### src/rtl/decode_stage_pipelined.sv
// Decode stage: register file with write-through bypass, forwarded branch
// compare, branch-target adder and an ID/EX pipeline register that the
// hazard unit can hold or flush.
//
// Pipeline handshake: the E side has no backpressure. valid_e = 1 marks a
// real instruction in E. hold_e freezes the ID/EX contents, flush_e replaces
// them with a bubble, and flush_e wins when both are high.
module decode_stage_pipelined #(
  parameter int DATA_WIDTH  = 32,
  parameter int INSTR_WIDTH = 32,
  parameter int REG_COUNT   = 32,
  parameter int OP_WIDTH    = 5,
  parameter int IMM_WIDTH   = 16
) (
  input  logic                   clk,
  input  logic                   reset,
  input  logic [INSTR_WIDTH-1:0] instruction,
  input  logic [INSTR_WIDTH-1:0] pcplus4,
  input  logic                   jmp,
  input  logic                   branch,
  input  logic [1:0]             branch_mode,
  input  logic [1:0]             forward_a_d,
  input  logic [1:0]             forward_b_d,
  input  logic [DATA_WIDTH-1:0]  alu_out_m,
  input  logic [DATA_WIDTH-1:0]  result_w,
  input  logic [OP_WIDTH-1:0]    write_reg_w,
  input  logic                   reg_write_w,
  input  logic                   hold_e,
  input  logic                   flush_e,
  output logic [INSTR_WIDTH-1:0] pc_branch_d,
  output logic [1:0]             pc_src_d,
  output logic [DATA_WIDTH-1:0]  rd1_e,
  output logic [DATA_WIDTH-1:0]  rd2_e,
  output logic [DATA_WIDTH-1:0]  sign_imm_e,
  output logic [OP_WIDTH-1:0]    rs_e,
  output logic [OP_WIDTH-1:0]    rt_e,
  output logic [OP_WIDTH-1:0]    rd_e,
  output logic                   valid_e
);

  localparam logic [1:0] MODE_BEQ  = 2'b00;
  localparam logic [1:0] MODE_BNE  = 2'b01;
  localparam logic [1:0] MODE_BLEZ = 2'b10;
  localparam logic [1:0] MODE_BGTZ = 2'b11;

  localparam logic [1:0] FWD_ALU_M    = 2'b01;
  localparam logic [1:0] FWD_RESULT_W = 2'b10;

  logic [DATA_WIDTH-1:0] regs [REG_COUNT];

  logic [OP_WIDTH-1:0]   rs_d, rt_d, rd_d;
  logic                  rs_ok, rt_ok, wr_ok;
  logic [DATA_WIDTH-1:0] rd1_d, rd2_d;
  logic [DATA_WIDTH-1:0] sign_imm_d;
  logic [INSTR_WIDTH-1:0] imm_pc;
  logic [DATA_WIDTH-1:0] cmp_a, cmp_b;
  logic                  taken;
  logic                  unused_instr_bits;

  // Opcode/funct bits above the rs field are decoded elsewhere.
  assign unused_instr_bits = &{1'b0, instruction[INSTR_WIDTH-1:26]};

  assign rs_d = instruction[21 +: OP_WIDTH];
  assign rt_d = instruction[16 +: OP_WIDTH];
  assign rd_d = instruction[11 +: OP_WIDTH];

  // Index range checks only exist when the index space is larger than the file.
  if (REG_COUNT < 2 ** OP_WIDTH) begin : g_range
    assign rs_ok = int'(rs_d) < REG_COUNT;
    assign rt_ok = int'(rt_d) < REG_COUNT;
    assign wr_ok = int'(write_reg_w) < REG_COUNT;
  end else begin : g_full
    assign rs_ok = 1'b1;
    assign rt_ok = 1'b1;
    assign wr_ok = 1'b1;
  end

  // Register file write port; R0 and out-of-range indices are never written.
  always_ff @(posedge clk or posedge reset) begin
    if (reset) begin
      for (int i = 0; i < REG_COUNT; i++) regs[i] <= '0;
    end else if (reg_write_w && (write_reg_w != '0) && wr_ok) begin
      regs[write_reg_w] <= result_w;
    end
  end

  // Read ports: zero for R0/out-of-range, write-through bypass from W.
  always_comb begin
    rd1_d = '0;
    rd2_d = '0;
    if ((rs_d != '0) && rs_ok) begin
      if (reg_write_w && (write_reg_w == rs_d)) rd1_d = result_w;
      else                                      rd1_d = regs[rs_d];
    end
    if ((rt_d != '0) && rt_ok) begin
      if (reg_write_w && (write_reg_w == rt_d)) rd2_d = result_w;
      else                                      rd2_d = regs[rt_d];
    end
  end

  assign sign_imm_d = {{(DATA_WIDTH-IMM_WIDTH){instruction[IMM_WIDTH-1]}},
                       instruction[IMM_WIDTH-1:0]};
  assign imm_pc     = {{(INSTR_WIDTH-IMM_WIDTH){instruction[IMM_WIDTH-1]}},
                       instruction[IMM_WIDTH-1:0]};

  // Branch target wraps modulo 2**INSTR_WIDTH.
  assign pc_branch_d = pcplus4 + (imm_pc << 2);

  // Compare operands: forwarded values feed the branch compare only.
  always_comb begin
    case (forward_a_d)
      FWD_ALU_M:    cmp_a = alu_out_m;
      FWD_RESULT_W: cmp_a = result_w;
      default:      cmp_a = rd1_d;
    endcase
    case (forward_b_d)
      FWD_ALU_M:    cmp_b = alu_out_m;
      FWD_RESULT_W: cmp_b = result_w;
      default:      cmp_b = rd2_d;
    endcase
  end

  // Branch resolution; BLEZ/BGTZ look at operand A only.
  always_comb begin
    case (branch_mode)
      MODE_BEQ:  taken = (cmp_a == cmp_b);
      MODE_BNE:  taken = (cmp_a != cmp_b);
      MODE_BLEZ: taken = cmp_a[DATA_WIDTH-1] || (cmp_a == '0);
      MODE_BGTZ: taken = !cmp_a[DATA_WIDTH-1] && (cmp_a != '0);
      default:   taken = 1'b0;
    endcase
  end

  assign pc_src_d = {jmp, branch & taken};

  // ID/EX register: flush beats hold, otherwise capture the D-side values.
  always_ff @(posedge clk or posedge reset) begin
    if (reset) begin
      rd1_e      <= '0;
      rd2_e      <= '0;
      sign_imm_e <= '0;
      rs_e       <= '0;
      rt_e       <= '0;
      rd_e       <= '0;
      valid_e    <= 1'b0;
    end else if (flush_e) begin
      rd1_e      <= '0;
      rd2_e      <= '0;
      sign_imm_e <= '0;
      rs_e       <= '0;
      rt_e       <= '0;
      rd_e       <= '0;
      valid_e    <= 1'b0;
    end else if (!hold_e) begin
      rd1_e      <= rd1_d;
      rd2_e      <= rd2_d;
      sign_imm_e <= sign_imm_d;
      rs_e       <= rs_d;
      rt_e       <= rt_d;
      rd_e       <= rd_d;
      valid_e    <= 1'b1;
    end
  end

endmodule

### config.mk
export PLATFORM = ihp-sg13g2
export DESIGN_NAME = decode_stage_pipelined
export DESIGN_NICKNAME = d
export VERILOG_FILES = /design/src/rtl/decode_stage_pipelined.sv
export SDC_FILE = /design/constraint.sdc
export NUM_CORES = 2
export LEC_CHECK = 0
export BUFFER_PORTS_ARGS = -buffer_cell sg13g2_buf_2
export CORE_UTILIZATION = 30
export CTS_CLUSTER_DIAMETER = 80
export CTS_CLUSTER_SIZE = 6
export DETAILED_ROUTE_END_ITERATION = 7
export GPL_TIMING_DRIVEN = 0
export SYNTH_ARGS = -nofsm -noshare
export SYNTH_HDL_FRONTEND = slang
export SYNTH_SLANG_ARGS = --single-unit
### constraint.sdc
create_clock -name clk -period 27.5 [get_ports clk]
set_input_delay 1.375 -clock clk [delete_from_list [all_inputs] [get_ports clk]]
set_output_delay 1.375 -clock clk [all_outputs]
set_load 0.01 [all_outputs]
# Word-level counts from Yosys, hierarchy flattened
# Cells that the tools add are included.
[classes]
reduce_logical = 13
magnitude_cmp = 4
n_addsub = 1
n_eq_ne = 12
bitwise_logic = 4
mux = 30
[ops]
columns = ["op", "n"]
rows = [
  ["bitwise mux 1024 bit", 1],
  ["two-way mux 32 bit", 15],
  ["binary-select mux 32 bit (select 5 bit)", 2],
  ["demux 32 bit (select 5 bit)", 1],
  ["case mux 32 bit (2 select lines)", 2],
  ["adder 32 bit", 1],
  ["== test 32 bit", 1],
  ["zero test 32 bit", 1],
  ["!= test 32 bit", 1],
  ["nonzero test 32 bit", 1],
  ["two-way mux 5 bit", 6],
  [">= comparator 6 bit (second input constant)", 3],
  ["NOT 5 -> 6 bit", 3],
  ["nonzero test 5 bit", 3],
  ["== test 5 bit", 2],
  ["== test 2 bit (second input constant)", 4],
  ["== test 2 x 1 -> 1 bit (second input constant)", 3],
  ["< comparator 6 x 1 -> 1 bit (second input constant)", 1],
  ["logical AND 1 bit", 5],
  ["case mux 1 bit (4 select lines)", 1],
  ["zero test 2 bit", 1],
  ["two-way mux 1 bit", 2],
  ["!= test 2 x 1 -> 1 bit (second input constant)", 1],
  ["AND 1 bit", 1],
  ["other kinds (2)", 2],
]
[word_totals]
output_inout_bits = 146
inputBits = 146
wordCells = 103
regBits = 1136

# Depth between registers and ports, before layout
[depth]
ltp_word = 11
depth_mapped = 17
ltp_nobuf = 12

# Least setup slack after synthesis
# Ideal clock, no wire load.
[synth_path]
kind = "input to output"
startpoint = "input instruction[22]"
endpoint = "output pc_src_d[0]"
t_required_ns = 26.125
path_slack_ns = 22.794
cell_stages = 15
path_buffers = 4
t_arrival_ns = 3.331
path_cell_list = "buf_4 -> buf_8 -> buf_8 -> buf_4 -> mux4_1 -> a221oi_1 -> o21ai_1 -> a221oi_1 -> xor2_1 -> nand2_1 -> nor4_1 -> nand4_1 -> nor4_1 -> a221oi_1 -> mux2_1"
[synth_between]
elab_chain_cells = 11
word_cells_on_any_way = 19
cone_classes = "3 x eq/ne; 7 x mux; 2 x bitwise; 7 x reduce/logical"
[synth_rtl]
columns = ["item", "line", "text"]
rows = [
  ["start: declaration", "17", "input logic [INSTR_WIDTH-1:0] instruction,"],
  ["NOT 5 -> 6 bit (implied by the code)", "93", "else rd1_d = regs[rs_d];"],
  ["binary-select mux 32 bit (select 5 bit)", "93", ""],
  ["two-way mux 32 bit (implied by the code) (2 in a row)", "93", ""],
  ["two-way mux 32 bit", "92", "if (reg_write_w && (write_reg_w == rs_d)) rd1_d = result_w;"],
  ["two-way mux 32 bit *", "91", "if ((rs_d != '0) && rs_ok) begin"],
  ["case mux 32 bit (2 select lines) *", "111", "case (forward_a_d)"],
  ["nonzero test 32 bit (tied with other cells)", "129", "MODE_BGTZ: taken = !cmp_a[DATA_WIDTH-1] && (cmp_a != '0);"],
  ["logical AND 1 bit / logical OR 1 bit (equally long branches)", "129, 128", ""],
  ["case mux 1 bit (4 select lines) *", "125", "case (branch_mode)"],
  ["AND 1 bit *", "134", "assign pc_src_d = {jmp, branch & taken};"],
  ["end: declaration", "31", "output logic [1:0] pc_src_d,"],
]
# Mark *: on every way between the ends. The rest lies on a longest branch, timed or not. The select of a mux whose other input is x is not followed.

# Worst setup path in the final report
[layout_path]
startpoint = "input instruction[16]"
endpoint = "output pc_src_d[0]"
[layout_between]
elab_chain_cells = 10
word_cells_on_any_way = 14
cone_classes = "3 x eq/ne; 7 x mux; 2 x bitwise; 2 x reduce/logical"
[layout_rtl]
columns = ["item", "line", "text"]
rows = [
  ["NOT 5 -> 6 bit (implied by the code)", "97", "else rd2_d = regs[rt_d];"],
  ["binary-select mux 32 bit (select 5 bit)", "97", ""],
  ["two-way mux 32 bit (implied by the code) (2 in a row)", "97", ""],
  ["two-way mux 32 bit", "96", "if (reg_write_w && (write_reg_w == rt_d)) rd2_d = result_w;"],
  ["two-way mux 32 bit *", "95", "if ((rt_d != '0) && rt_ok) begin"],
  ["case mux 32 bit (2 select lines) *", "116", "case (forward_b_d)"],
  ["!= test 32 bit / == test 32 bit (equally long branches)", "127, 126", ""],
  ["case mux 1 bit (4 select lines) *", "125", ""],
  ["AND 1 bit *", "134", ""],
]
# Marks and branches as above.

==> run_results.csv <==
group,metric,value,unit
status,violations_in_the_final_reports,"fanout limit",
floorplanning,io_pins,292,
worst_setup_path,timing.critical_path.slowest_stage_cell,"nor4_1",
clock_network,worst_skew_pair.late_latency,0.48,ns
routing,wl_per_cell,79.7,µm
yosys,synthesis.instances,5176,
floorplanning,floorplan.die_area,426000,µm²
clock_network,tritoncts_clock_tree,"built",
routing,vias,58100,
clock_network,cts_buffers,233,
power_and_ir_drop,clkPwrFrac,35.2,%
worst_setup_path,timing.critical_path.from_type,"input port",
clock_network,cts_root_buffer,"buf_16",
yosys,synth.area.top_cells,"dfrbpq_1 (46%), mux2_1 (18%), mux4_1 (14%), buf_1 (2.6%), o21ai_1 (1.8%)",
clock_network,cts-resized-gates,0,
sta,tightestPinTransition,1.20,ns
power_and_ir_drop,power_density_normalized_to_cell_area,40.6,nW/µm²
yosys,synth_seq_cells,1083,
worst_setup_path,critical_path.endpoint_type,"output pin",
placed_design,placedCellCount,6039,
clock_network,cts.clk_slew.worst_paths,0.02,ns
power_and_ir_drop,total_leakage_power,16400,nW
floorplanning,fp.dieH,652,µm
worst_setup_path,crit_buf_inv,12,
global_route,number_of_global_route_vias_before_repair,53100,
cells_and_area,final_net_count,6420,
sta,timing.final.max_slew_violations,0,
routing,dr.pass1.iters,6,
yosys,share_of_the_synthesized_area_in_the_top_cell_type,46.4,%
power_and_ir_drop,power.sequential.fraction,49.9,%
sta,report.final.setup_viol,0,
power_and_ir_drop,power.net_switching,0.00117,W
yosys,synth_common_cells,"mux2_1 (1156), dfrbpq_1 (1083), mux4_1 (413), buf_1 (402), nor2_1 (264)",
global_route,grt_pass1_wl,633000,µm
cells_and_area,areaGrowthSynthToFinish,15.5,%
worst_setup_path,cp.arrival,8.05,ns
worst_setup_path,setup.worst_path.class,"input port to output pin",
worst_setup_path,crit_required,26.12,ns
global_route,grt_remaining_overflow,0,
clock_network,cts.path.max_buffers,4,
floorplanning,nWellTaps,0,
sta,max_freq,106,MHz
placed_design,place.detailed.hpwl,402000,µm
yosys,synth_cell_types,41,
clock_network,cts_setup_buffers,0,
sta,timing.hold.ws,0.299,ns
sta,timing.clock.skew,0.0440,ns
sta,finalHoldViolCount,0,
yosys,syn_nets,5322,
power_and_ir_drop,p_sw_share,21.8,%
sta,rsz0062_at_grt,"no",
cells_and_area,layout.cell_area.non_filler,132000,µm²
routing,drt_wl_total,501000,µm
yosys,seq_area_frac_synth,46.4,%
floorplanning,rows,162,
yosys,synth_area_per_cell,22.1,µm²
hold_path,timing.hold.worst_path_depth,2,
worst_setup_path,timing.reg2reg.worst_path_depth,8,
placed_design,place.gp.congestion,0.655,
worst_setup_path,critical_path_cell_sequence,"buf_2, buf_4, buf_1, buf_4, buf_1, buf_8, buf_1, buf_4, buf_1, buf_2, buf_1, nor4_1, nor4_1, a221oi_1, nand3b_1, xnor2_1, nand3_1, nor4_1, a221oi_1, mux2_1, buf_2",
clock_network,postCtsHoldBufs,0,
global_route,grt_max_degree,17,
placed_design,numPortBuffers,196,
power_and_ir_drop,maximum_vdd_drop,712,µV
global_route,aggregate_global_route_resource_usage,14.6,%
clock_network,cts_num_sinks,1083,
routing,detail_route.vias_per_cell,9.22,
yosys,synth-warning-count,1,
sta,maxSlewHeadroom,52.0,%
hold_path,timing.hold.worst.class,"flop to flop",
cells_and_area,stdcell_count,6295,
worst_setup_path,critical_path.top_delay_family,"buffers and inverters",
cells_and_area,nFillCells,22900,
worst_setup_path,path_max_fanout,8,
routing,drtIter0Drc,8627,
worst_setup_path,slowest_delay,0.97,ns
sta,period_needed,9.43,ns
sta,setup_slack,18.07,ns
global_route,initial_antenna_violation_count,13,
clock_network,htreeDepth,5,
cells_and_area,drive_above_1_share,11.5,%
worst_setup_path,worst_path_most_repeated_cell,"buf_1",
yosys,yosys.area.top_type,"dfrbpq_1",
placed_design,postPlaceCellArea,121000,µm²
worst_setup_path,cp_num_cells,21,
sta,post_route_setup_tns,0,ns
floorplanning,core_area,378000,µm²
power_and_ir_drop,comb_power_share,14.9,%
yosys,most_common_cell_in_the_netlist,"mux2_1",
placed_design,pre_cts_slack,18.46,ns
job,max_cap_violations,0,
floorplanning,initial_core_util,30.3,%
status,run_status,"finished with violations",
sta,final_min_period_over_clock_period,34.3,%
power_and_ir_drop,internal-power,0.00418,W
yosys,synth_ff_type,"dfrbpq_1",
routing,route.detailed.drc,0,
floorplanning,fp.dieW,652,µm
sta,fanout_violations,1,
yosys,synthesis.area,114000,µm²
routing,antenna_left,0,
==> metal layers <==
layer   vias to the layer above  global-route usage, %  routed length [µm]
Metal5                        -                   2.48               28600
Metal2                    28200                   27.5              170000
Metal3                     6078                   23.3              217000
Metal1                    22600                      -                   -
Metal4                     1142                   5.60               85600
==> worst register-to-register path, stage delays in order, from the launching register on <==
cell      delay, ns
dfrbpq_1       0.21
mux4_1         0.24
nor3_1         0.06
or4_1          0.23
nor4_1         0.81
a22oi_1        0.35
nor2_1         0.12
a21oi_1        0.05
nor2_1         0.06
==> state kept, by name, indices dropped and copies added, names as in the netlist <==
signal      cells
rt_e            5
rs_e            5
rd2_e          32
regs          992
valid_e         1
rd1_e          32
sign_imm_e     16
==> layout by cell type (no fill, tap or decap), drive strengths merged, types with 101 or more instances in the layout <==
| master | Yosys | final |
|---|---|---|
| a221oi | 124 | 124 |
| dfrbpq | 1083 | 1083 |
| o21ai | 228 | 228 |
| nand2 | 244 | 244 |
| buf | 665 | 1770 |
| nand2b | 101 | 101 |
| a22oi | 115 | 115 |
| a21oi | 168 | 168 |
| mux2 | 1158 | 1158 |
| nor2 | 265 | 265 |
| mux4 | 413 | 413 |
==> stage by stage <==
step                      total power, W  util [%]
after global routing             0.00540      34.9
final                            0.00536      35.0
after CTS                        0.00527      34.9
after global placement           0.00360      30.7
after detailed placement         0.00344      32.0
after floorplan                  0.00327         -
==> worst paths after layout <==
path                            slack, ns                    end             startpoint
worst max-delay path                18.07            pc_src_d[0]        instruction[16]
worst min-delay path                 0.30    rt_e[3]$_DFFE_PP0P_    rt_e[3]$_DFFE_PP0P_
worst max register to register      25.25  rd1_e[13]$_DFFE_PP0P_  regs[205]$_DFFE_PP0P_
worst min register to register       0.30    rt_e[3]$_DFFE_PP0P_    rt_e[3]$_DFFE_PP0P_
max in group asynchronous           24.42  regs[278]$_DFFE_PP0P_                  reset
min in group asynchronous            1.75  regs[618]$_DFFE_PP0P_                  reset
==> cells by family after synthesis <==
group           after synthesis  share of synthesized area, %
mux                        1571                          32.1
flops                      1083                          46.4
xor+xnor                     86                          1.09
buf+inv                     732                          6.37
compound gates              672                          6.22
simple gates               1032                          7.78
==> power groups by stage <==
stage / Combinational [W] / Sequential, W / Clock (W)
after floorplan: 0.000494 / 0.00278 / 0
after global placement: 0.000710 / 0.00289 / 0
after detailed placement: 0.000763 / 0.00267 / 0
after CTS: 0.000767 / 0.00266 / 0.00184
after global routing: 0.000809 / 0.00269 / 0.00190
final: 0.000800 / 0.00267 / 0.00189
==> cell type report <==
cell class	count	area, µm²	share of cell area [%]
inverters	67	374	0.283
clock buffers	242	11000	8.30
plain buffers	665	6910	5.23
flip-flops and latches	1083	53100	40.2
clock inverters	6	54.4	0.0412
multi-input cells	3361	54000	40.9
diodes	8	43.5	0.0330
repair buffers	863	6620	5.01
No activity file was read; power rests on OpenSTA's default activity.
